`src/rtl/serial_in_parallel_out_receiver.sv`:
```
// rtl/serial_in_parallel_out_receiver.sv - serial-to-parallel word receiver with valid/ack handshake and sticky overrun
module serial_in_parallel_out_receiver #(
  parameter int WIDTH     = 8,
  parameter int LSB_FIRST = 1
) (
  input  logic             Clk_In,
  input  logic             Reset_In,
  input  logic             Serial_Data_In,
  input  logic             Shift_Enable_In,
  input  logic             Frame_Start_In,
  input  logic             Data_Ack_In,
  output logic [WIDTH-1:0] Parallel_Data_Out,
  output logic             Data_Valid_Out,
  output logic             Overrun_Out,
  output logic             Busy_Out,
  output logic [WIDTH-1:0] SIPO_Shift_Register
);

  localparam int CW = (WIDTH > 2) ? $clog2(WIDTH) : 1;
  localparam logic [CW-1:0] CNT_LAST = CW'(WIDTH - 1);

  logic [CW-1:0]    bit_cnt;
  logic [CW-1:0]    cnt_eff;
  logic [WIDTH-1:0] shift_next;
  logic             word_done;

  // Frame start realigns the counter before the current bit is considered;
  // the new bit enters at the MSB (LSB-first stream) or the LSB (MSB-first).
  always_comb begin
    cnt_eff    = Frame_Start_In ? '0 : bit_cnt;
    shift_next = SIPO_Shift_Register;
    if (LSB_FIRST != 0) begin
      shift_next = {Serial_Data_In, SIPO_Shift_Register[WIDTH-1:1]};
    end else begin
      shift_next = {SIPO_Shift_Register[WIDTH-2:0], Serial_Data_In};
    end
    word_done = Shift_Enable_In && (cnt_eff == CNT_LAST);
  end

  // Shift register, framing counter, word capture and handshake state.
  always_ff @(posedge Clk_In or posedge Reset_In) begin
    if (Reset_In) begin
      SIPO_Shift_Register <= '0;
      Parallel_Data_Out   <= '0;
      bit_cnt             <= '0;
      Data_Valid_Out      <= 1'b0;
      Overrun_Out         <= 1'b0;
    end else begin
      if (Shift_Enable_In) begin
        SIPO_Shift_Register <= shift_next;
        bit_cnt             <= word_done ? '0 : cnt_eff + CW'(1);
      end else begin
        bit_cnt <= cnt_eff;
      end

      if (word_done) begin
        Parallel_Data_Out <= shift_next;
        Data_Valid_Out    <= 1'b1;
        // Overwriting a word nobody has taken yet; a same-edge ack consumes it.
        if (Data_Valid_Out && !Data_Ack_In) begin
          Overrun_Out <= 1'b1;
        end
      end else if (Data_Ack_In && Data_Valid_Out) begin
        Data_Valid_Out <= 1'b0;
      end
    end
  end

  // A partial word is held whenever the counter is off zero.
  always_comb begin
    Busy_Out = (bit_cnt != '0);
  end

endmodule

```
`config.mk`:
```
export PLATFORM = ihp-sg13g2
export DESIGN_NAME = serial_in_parallel_out_receiver
export DESIGN_NICKNAME = d
export VERILOG_FILES = /design/src/rtl/serial_in_parallel_out_receiver.sv
export SDC_FILE = /design/constraint.sdc
export NUM_CORES = 1
export LEC_CHECK = 0
export ABC_AREA = 1
export BUFFER_PORTS_ARGS = -buffer_cell sg13g2_buf_2
export CORE_MARGIN = 25
export CORE_UTILIZATION = 30
export DETAILED_ROUTE_END_ITERATION = 8
export SYNTH_ARGS = -nofsm -noshare
export SYNTH_HDL_FRONTEND = slang
export SYNTH_SLANG_ARGS = --single-unit
```
`constraint.sdc`:
```
create_clock -name Clk_In -period 1.8 [get_ports Clk_In]
set_input_delay 0.36 -clock Clk_In [delete_from_list [all_inputs] [get_ports Clk_In]]
set_output_delay 0.36 -clock Clk_In [all_outputs]
set_load 0.02 [all_outputs]
```
==> impl_results.md, run 1 <==
- Metal4 WL post-DR: 38 um
- Compound-Gate Fraction of Synth Area: 4.58%
- Via count: 610
- Core Region: 0.00490 mm2
- CTS max path bufs: 2
- Net Count, Synth: 90
- Max-fanout violation count: 0
- Skew final: 4.38 ps
- Initial Util: 32.4%
- Worst VDD drop: 0.00150 V
- Slew headroom: 90.9%
- Crit start category: input port
- Worst r2r dst: Parallel_Data_Out[2]
- Die height: 123 um
- Via-to-Cell Ratio: 5.13
- Syn Inst Count: 84
- Max-cap violation count: 0
- Die W: 123 um
- DRC viols: 0
- ANT nets after route: 0
- Post-synth cell types: 15
- RSZ-0062 raised after global routing: no
- Diode count: 0
- Vias in the first global route: 643
- Well Taps: 0
- Ports: 25
- Slew Limit Fails: 0
- Register Area: 0.00103 mm2
- Postcts setup bufs: 0
- Area growth from synthesis to layout: 18.6%
- CP Data Arrival Time: 1090 ps
- DP HPWL: 2340 um
- Fmax: 0.982 GHz
- Syn_area_per_cell: 18.9 um2
- FF-to-FF Start: bit_cnt[0]
- Synth top area share: 64.9%
- Yosys warns: 1
- Starting DRT DRC Count: 20
- Hold_buf cts: 0
- Critical path class: input port to flip-flop
- Final nets: 124
- Crit path required time: 1870 ps
- CTS H-tree depth: 2
- FP Rows: 18
- Initial antenna violation count: 0
- Place WS: 577 ps
- Worst Hold Path EP: Overrun_Out
- Slack of the worst reg-to-reg path: 850 ps
- Final Hold Viols: 0
- Wirelength per Cell: 24.1 um
- CTS tree: done
- Post-route cell area: 0.00188 mm2
- Share of layout cells above drive strength 1: 26.1%
- Clock sink total: 21
- Top cells by area, synth: dfrbpq_1 65%, nand2_1 9.6%, nand3_1 5.7%
- Final WS setup: 781 ps
- Period minus WS final: 1020 ps
- CTS Buf Count: 5
- DRT Wirelength: 2870 um
- Final worst-path cycle share: 56.6%
- Hold Crit Start: Overrun_Out
- Fill cells: 316
- Total power: 0.998 mW
- Clock Pin Slew Worst Setup and Hold Paths: 40 ps
- HP Class: flip-flop to flip-flop
- Final TNS setup: 0 ps
- Leakage: 197 nW
- Gr usage total: 2.78%
- Metal3 routed wirelength: 1200 um
- XOR/XNOR Fraction of Synth Area: 0.915%
- DR pass1 iterations: 4
- First-pass GRT wire length: 4440 um
- Status: complete, no violations
- Largest area contributor in the netlist: dfrbpq_1
- Mux cell area share after synthesis: 2.29%
- Flops & latches, synth: 21
- Worst hold path cell count: 1
- Top Metal Used: Metal4
- PD cells: 530 mW/mm2
- Mapped Area: 0.00159 mm2
- Setup Viol. Count Final: 0
- Final std cells w/o fill: 119
- Sequential element share of the synthesized area: 64.9%
- Largest net degree at the start of global routing: 9
- Worst Max-Slew Pin Slew: 229 ps
- Port bufs: 24
- Largest family of logic cells by synthesized area: simple AND/OR/NAND/NOR gates
- Area of the multi-input gates: 463 um2
- FF-to-FF path depth: 5
- Simple-gate portion of the synthesized area: 21.4%
- Crit path max fanout: 8
- Post-placement cell count: 111
- Clk root buf: buf_4
- Area post-placement: 0.00179 mm2
- Metal2 wire length: 1630 um
- Post-CTS Resized: 0
- RD Place Congestion: 0.502
- Die area: 0.0151 mm2
- Worst-skew pair later-pin latency: 190 ps
- Worst setup EP type: flip-flop
- GRT overflow: 0
## area by class of cell
cell class | count | area share, %
Multi-Input combinational cell | 53 | 24.6
Clock inverter | 3 | 0.868
Inverter | 6 | 1.74
Clock buffer | 5 | 3.86
Timing Repair Buffer | 31 | 14.3
Sequential cell | 21 | 54.7
## sequential cells by signal, indices dropped and copies added, names as in the netlist
| signal | count |
|---|---|
| Overrun_Out | 1 |
| SIPO_Shift_Register | 8 |
| Parallel_Data_Out | 8 |
| bit_cnt | 3 |
| Data_Valid_Out | 1 |
## metal layers
metal / track usage (%) / vias up
Metal3: 4.32 / 5
Metal2: 7.10 / 251
Metal1: - / 354
Metal4: 0 / 0
Metal5: 0 / -
## critical path, stage by stage
cell and delay, ps:
buf_2 60, inv_1 60, nand3_1 150, nor2b_2 130, buf_1 170, nand3_1 110
nand2_1 50
## power by group
group | total, mW | switching [mW] | internal [mW]
Sequential | 0.693 | 0.0190 | 0.674
Combinational | 0.0935 | 0.0562 | 0.0373
Clock | 0.211 | 0.104 | 0.107
## layout by cell type (no fill, tap or decap), types with 3 or more instances in the layout
master    synthesis  layout
o21ai_1           3       3
dfrbpq_1         21      21
buf_1             2       7
buf_4             0       5
nand3_1          10      10
nand2_1          21      21
a21oi_1           5       5
nor2_1            5       5
buf_2             0      24
inv_1             6       9
## synth_stat cells (all sizes together)
cell type and count:
a21oi 5, buf 4, dfrbpq 21, inv 6, mux2 2, nand2 22, nand2b 2, nand3 10
nor2 5, nor2b 3, o21ai 3, xor2 1
## per-stage QoR
step           util, %  hold WS [ps]
3_3_place_gp      36.6           275
3_5_place_dp      36.6           277
2_1_floorplan        -           287
4_1_cts           38.4           289
6_report          38.4           283
5_1_grt           38.4           303
## kinds of logic (layout without fill, tap and decap cells)
logic type / count (synthesis) / in the layout
buf+inv: 10 / 45
simple gates: 42 / 42
xor+xnor: 1 / 1
mux: 2 / 2
flops: 21 / 21
compound gates: 8 / 8
## worst max-delay path by stage
| stage | startpoint | to | slack, ps | cells after the start |
|---|---|---|---|---|
| 6_report | Frame_Start_In | Parallel_Data_Out[2] | 780 | 7 |
| 2_1_floorplan | Shift_Enable_In | Parallel_Data_Out[4] | 830 | 6 |
| 4_1_cts | Frame_Start_In | Parallel_Data_Out[2] | 780 | 7 |
| 5_1_grt | Frame_Start_In | Parallel_Data_Out[2] | 700 | 7 |
| 3_3_place_gp | Frame_Start_In | Parallel_Data_Out[2] | 640 | 7 |
| 3_5_place_dp | Frame_Start_In | Parallel_Data_Out[2] | 580 | 7 |
No activity file was read; power rests on OpenSTA's default activity.
==> run 2, diff against run 1 <==
Clock period 1.8 ns to 0.85 ns, I/O delays scaled along.
==> run 2 against run 1 <==
Effect of this change: die area unchanged; utilization grew 2.4 points; first-iteration DRC count down 25%; largest power group unchanged; critical path type is now flip-flop to flip-flop; largest cell class unchanged; global-route usage is essentially flat; cell area rose by 6.4%.
==> impl_results.md, run 2 (synthesis results as in run 1) <==
- Wirelength per Cell: 22.9 um (was 24.1 um)
- Final nets: 132 (was 124)
- CTS tree: done (unchanged)
- Worst setup EP type: flip-flop (unchanged)
- Gr usage total: 2.75% (was 2.78%)
- Crit start category: flip-flop (was input port)
- Core Region: 0.00490 mm2 (unchanged)
- Crit path required time: 920 ps (was 1870 ps)
- Commonest non-fill, non-tap cell in the layout: buf_2 (unchanged)
- Clock Pin Slew Worst Setup and Hold Paths: 40 ps (about the same)
- Min Hold Slack: 172 ps (was 283 ps)
- CTS max path bufs: 2 (unchanged)
- Clock sink total: 21 (unchanged)
- CTS H-tree depth: 2 (unchanged)
- Die height: 123 um (unchanged)
- Status: complete, no violations (unchanged)
- Skew final: 0.525 ps (was 4.38 ps)
- Share of layout cells above drive strength 1: 29.9% (was 26.1%)
- CTS Buf Count: 5 (unchanged)
- Final WS setup: 75.0 ps (was 781 ps)
- Initial antenna violation count: 0 (unchanged)
- Port bufs: 24 (unchanged)
- DRC viols: 0 (unchanged)
- Vias in the first global route: 662 (was 643)
- HP Class: input port to flip-flop (was flip-flop to flip-flop)
- Max-cap violation count: 0 (unchanged)
- Place WS: -1.35 ps (was 577 ps)
- GRT overflow: 0 (unchanged)
- RSZ-0062 raised after global routing: no (unchanged)
- Period minus WS final: 775 ps
- First-pass GRT wire length: 4460 um (was 4440 um)
- Starting DRT DRC Count: 15 (was 20)
- Leakage: 192 nW (was 197 nW)
- Clk root buf: buf_4 (unchanged)
- Ports: 25 (unchanged)
- Crit path max fanout: 8 (unchanged)
- DP HPWL: 2330 um (was 2340 um)
- Area growth from synthesis to layout: 26.2% (was 18.6%)
- CP Data Arrival Time: 850 ps (was 1090 ps)
- Total power: 2.12 mW (was 0.998 mW)
- Slack of the worst reg-to-reg path: 70 ps (was 850 ps)
- Diode count: 0 (unchanged)
- Final TNS setup: 0 ps (unchanged)
- Slew Limit Fails: 0 (unchanged)
- Critical path class: flip-flop to flip-flop (was input port to flip-flop)
- Post-placement cell count: 117 (was 111)
- RD Place Congestion: 0.493 (was 0.502)
- Fmax: 1.29 GHz
- Core Util, Final: 40.9% (was 38.4%)
- Largest net degree at the start of global routing: 9 (unchanged)
- FP Rows: 18 (unchanged)
- DR pass1 iterations: 4 (unchanged)
- Max-fanout violation count: 0 (unchanged)
- DRT Wirelength: 2910 um (was 2870 um)
- Worst-skew pair later-pin latency: 190 ps (about the same)
- Die area: 0.0151 mm2 (unchanged)
- Area post-placement: 0.00188 mm2 (was 0.00179 mm2)
- Well Taps: 0 (unchanged)
- Top Registers: Parallel_Data_Out (8), SIPO_Shift_Register (8), bit_cnt (3) (unchanged)
- Final worst-path cycle share: 91.2%
- Slew headroom: 90.8% (was 90.9%)
- ANT nets after route: 0 (unchanged)
- Worst VDD drop: 0.00558 V (was 0.00150 V)
- Die W: 123 um (unchanged)
- PD cells: 1060 mW/mm2 (was 530 mW/mm2)
- Most frequent cells in the layout: 26 x buf_2, 21 x nand2_1, 20 x dfrbpq_1, 10 x nand3_1 (was 24 x buf_2, 21 x dfrbpq_1, 21 x nand2_1, 10 x nand3_1, 9 x inv_1)
- Via-to-Cell Ratio: 5.24 (was 5.13)
- Final Hold Viols: 0 (unchanged)
- Initial Util: 32.4% (unchanged)
- Post-route cell area: 0.00200 mm2 (was 0.00188 mm2)
- Setup Viol. Count Final: 0 (unchanged)
- Worst Max-Slew Pin Slew: 231 ps (was 229 ps)
- Via count: 666 (was 610)
- Final std cells w/o fill: 127 (was 119)
-- run 2: changes by cell type in the layout (fill, tap and decap cells not counted) --
cell | before | now
buf_1 | 7 | 9
buf_4 | 5 | 6
buf_2 | 24 | 26
buf_8 | 0 | 3
dfrbpq_1 | 21 | 20
dfrbpq_2 | 0 | 1
-- run 2: report_power, final --
part	internal (mW)	switching (mW)
Sequential	1.43	0.0401
Combinational	0.0927	0.121
Clock	0.227	0.208
Total	1.75	0.370
-- run 2: timing repair --
item / in CTS / in global routing
hold buffers: 0 / 0
setup buffers: 0 / 2
endpoints found under the setup margin: 0 / 3
resized for setup: 0 / 2
-- run 2: worst paths after layout --
check,from,to,cells after the start
max,bit_cnt[0],Parallel_Data_Out[7],6
min,Serial_Data_In,Parallel_Data_Out[7],3
max reg2reg,bit_cnt[0],Parallel_Data_Out[7],6
min reg2reg,Overrun_Out,Overrun_Out,1
max in group asynchronous,Reset_In,SIPO_Shift_Register[3],3
min in group asynchronous,Reset_In,bit_cnt[0],2
-- run 2: layout make-up --
class,instances,area [um2]
Inverter,6,32.7
Clock inverter,3,16.3
Sequential cell,21,1030
Fill cell,305,2900
Timing Repair Buffer,39,386
Multi-Input combinational cell,53,463
Clock buffer,5,72.6
-- run 2: per-layer routing --
metal	routed length (um)	global-route usage [%]	up-vias
Metal1	-	-	376
Metal2	1620	6.86	284
Metal3	1270	4.41	6
Metal4	27	0	0
Metal5	0	0	-
-- run 2: worst max-delay path, stage by stage (launching register included) --
cell and delay [ps]:
dfrbpq_2 190, nand3_1 100, nor2b_2 120, nand2_2 70, buf_4 100, nand2_1 40, nand2_1 40
==> run 3, diff against run 2 <==
Settings changed: CORE_AREA from default to 25 25 88 91, CORE_MARGIN 25 to default, CORE_UTILIZATION 30 to default, CTS_BUF_LIST from default to sg13g2_buf_4 sg13g2_buf_8, DIE_AREA from default to 0 0 113 116, PLACE_DENSITY from default to 0.68.
==> run 3 against run 2 <==
Effect of this change: global-route usage grew 0.57 points; sequential cell count is the same; wire length grew 2.3%; utilization grew 10 points; sequential power is essentially flat; clock skew grew 1.4 ps; cell area grew 2.6%; combinational power grew 3%; setup slack lost 35 ps; clock-buffer cell count is the same.
==> impl_results.md, run 3 (synthesis results as in run 1) <==
- Via-to-Cell Ratio: 5.16 (was 5.24)
- Core Region: 0.00401 mm2 (was 0.00490 mm2)
- CP Data Arrival Time: 890 ps (was 850 ps)
- Period minus WS final: 810 ps (was 775 ps)
- Die area: 0.0131 mm2 (was 0.0151 mm2)
- Wirelength per Cell: 23.3 um (was 22.9 um)
- Final worst-path cycle share: 95.3% (was 91.2%)
- Final nets: 133 (was 132)
- Ports: 25 (unchanged)
- Most frequent cells in the layout: 26 x buf_2, 20 x dfrbpq_1, 11 x nand2_1, 11 x nand2_2 (was 26 x buf_2, 21 x nand2_1, 20 x dfrbpq_1, 10 x nand3_1)
- Register Area: 0.00103 mm2 (unchanged)
- DRC viols: 0 (unchanged)
- Hold Crit Start: Serial_Data_In (unchanged)
- Metal3 routed wirelength: 1290 um (was 1270 um)
- Max-fanout violation count: 0 (unchanged)
- Final Hold Viols: 0 (unchanged)
- Ordered cell list for the critical path: nand3_1 > nor2b_2 > nand2_2 > buf_8 > nand2_2 > nand2_2 (was nand3_1 > nor2b_2 > nand2_2 > buf_4 > nand2_1 > nand2_1)
- RD Place Congestion: 0.525 (was 0.493)
- Gr usage total: 3.32% (was 2.75%)
- Slew headroom: 92.3% (was 90.8%)
- Port bufs: 24 (unchanged)
- Well Taps: 0 (unchanged)
- Clock Pin Slew Worst Setup and Hold Paths: 40 ps (about the same)
- DRT Wirelength: 2980 um (was 2910 um)
- Top Registers: Parallel_Data_Out (8), SIPO_Shift_Register (8), bit_cnt (3) (unchanged)
- Initial antenna violation count: 0 (unchanged)
- Worst-skew pair later-pin latency: 190 ps (about the same)
- HP Class: input port to flip-flop (unchanged)
- Critical path class: flip-flop to flip-flop (unchanged)
- Max-cap violation count: 0 (unchanged)
- Worst Max-Slew Pin Slew: 193 ps (was 231 ps)
- Diode count: 0 (unchanged)
- Final TNS setup: 0 ps (unchanged)
- Crit path max fanout: 7 (was 8)
- FF-to-FF Start: bit_cnt[0] (unchanged)
- DP HPWL: 2340 um (was 2330 um)
- Die height: 116 um (was 123 um)
- First-pass GRT wire length: 4490 um (was 4460 um)
- Metal4 WL post-DR: 0 um (was 27 um)
- CTS tree: done (unchanged)
- ANT nets after route: 0 (unchanged)
- Slew Limit Fails: 0 (unchanged)
- Metal2 wire length: 1690 um (was 1620 um)
- Crit start category: flip-flop (unchanged)
- Worst setup EP type: flip-flop (unchanged)
- Skew final: 1.97 ps (was 0.525 ps)
- Clk root buf: buf_4 (unchanged)
- Final std cells w/o fill: 128 (was 127)
- Via count: 661 (was 666)
- Area growth from synthesis to layout: 29.5% (was 26.2%)
- CP Launch Point: bit_cnt[0] (unchanged)
- Share of layout cells above drive strength 1: 37.5% (was 29.9%)
- Leakage: 133 nW (was 192 nW)
- DR pass1 iterations: 3 (was 4)
- CTS max path bufs: 2 (unchanged)
- Post-placement cell count: 118 (was 117)
- Core Util, Final: 51.2% (was 40.9%)
- GRT overflow: 0 (unchanged)
- Max incr delay on CP: 200 ps (was 190 ps)
- Initial Util: 39.5% (was 32.4%)
- Crit path max-delay cell type: dfrbpq_2 (unchanged)
- PD cells: 1040 mW/mm2 (was 1060 mW/mm2)
- Area of the multi-input gates: 499 um2 (was 463 um2)
- FP Rows: 17 (was 18)
- Vias in the first global route: 688 (was 662)
- Fmax: 1.23 GHz (was 1.29 GHz)
- CTS Buf Count: 5 (unchanged)
- RSZ-0062 raised after global routing: yes (was no)
- Worst VDD drop: 0.00568 V (was 0.00558 V)
- Most used cell, CP: nand2_2 (was nand2_1)
- Hold_buf cts: 0 (unchanged)
- Largest net degree at the start of global routing: 9 (unchanged)
- Fill cells: 240 (was 305)
- Setup Viol. Count Final: 0 (unchanged)
- Commonest non-fill, non-tap cell in the layout: buf_2 (unchanged)
- CTS H-tree depth: 2 (unchanged)
- Status: complete, no violations (unchanged)
- Crit path required time: 930 ps (was 920 ps)
- Starting DRT DRC Count: 61 (was 15)
- Die W: 113 um (was 123 um)
- Clock sink total: 21 (unchanged)
## run 3: changes by cell type in the layout (fill, tap and decap cells not counted)
| cell | before | now |
|---|---|---|
| nand2_2 | 1 | 11 |
| buf_1 | 9 | 10 |
| buf_8 | 3 | 4 |
| buf_4 | 6 | 5 |
| nand2_1 | 21 | 11 |
## run 3: worst max-delay path: cells and delay by family (launching register included)
| kind | cells | cell delay, ps |
|---|---|---|
| buffers and inverters | 1 | 100 |
| flip-flops | 1 | 200 |
| AND/OR/NAND/NOR | 5 | 400 |
## run 3: cell type report
| type | count | share of cell area [%] |
|---|---|---|
| Clock buffer | 5 | 3.53 |
| Timing Repair Buffer | 40 | 19.6 |
| Multi-Input combinational cell | 53 | 24.3 |
| Clock inverter | 3 | 0.795 |
| Sequential cell | 21 | 50.2 |
| Inverter | 6 | 1.59 |
## run 3: what timing repair did
| item | 4_1_cts | 5_1_grt |
|---|---|---|
| hold endpoints to repair | 0 | 0 |
| setup buffers | 0 | 2 |
| setup endpoints to repair | 0 | 10 |
| resized for setup | 0 | 14 |
## run 3: stage by stage
step | hold WS, ps | worst slack, ps | power, mW | cell area [um2]
after floorplan | 277 | 72.2 | 1.59 | 1590
after global placement | 273 | 14.2 | 1.70 | 1890
after detailed placement | 277 | -11.4 | 1.70 | 1890
after CTS | 161 | 41.5 | 2.15 | 1980
after global routing | 171 | -31.3 | 2.23 | 2050
final | 164 | 39.7 | 2.14 | 2050
## run 3: layer usage
| metal | vias to the layer above | GRT usage, % | part of all wire [%] |
|---|---|---|---|
| Metal1 | 372 | - | - |
| Metal2 | 287 | 8.40 | 57 |
| Metal3 | 2 | 5.18 | 43 |
| Metal4 | 0 | 0 | 0 |
| Metal5 | - | 0 | 0 |
## run 3: final timing paths
path                       slack (ps)                    to  cells after the start
hold / removal                    160  Parallel_Data_Out[7]                      3
max in group asynchronous         390  Parallel_Data_Out[4]                      3
setup / recovery                   40  Parallel_Data_Out[7]                      6
min in group asynchronous         330            bit_cnt[0]                      2
setup reg to reg                   40  Parallel_Data_Out[7]                      6
hold reg to reg                   290  Parallel_Data_Out[6]                      2
## run 3: power by group
| part | internal, mW | switching [mW] |
|---|---|---|
| clock network | 0.227 | 0.222 |
| registers | 1.43 | 0.0412 |
| logic | 0.0967 | 0.124 |
| total | 1.75 | 0.387 |
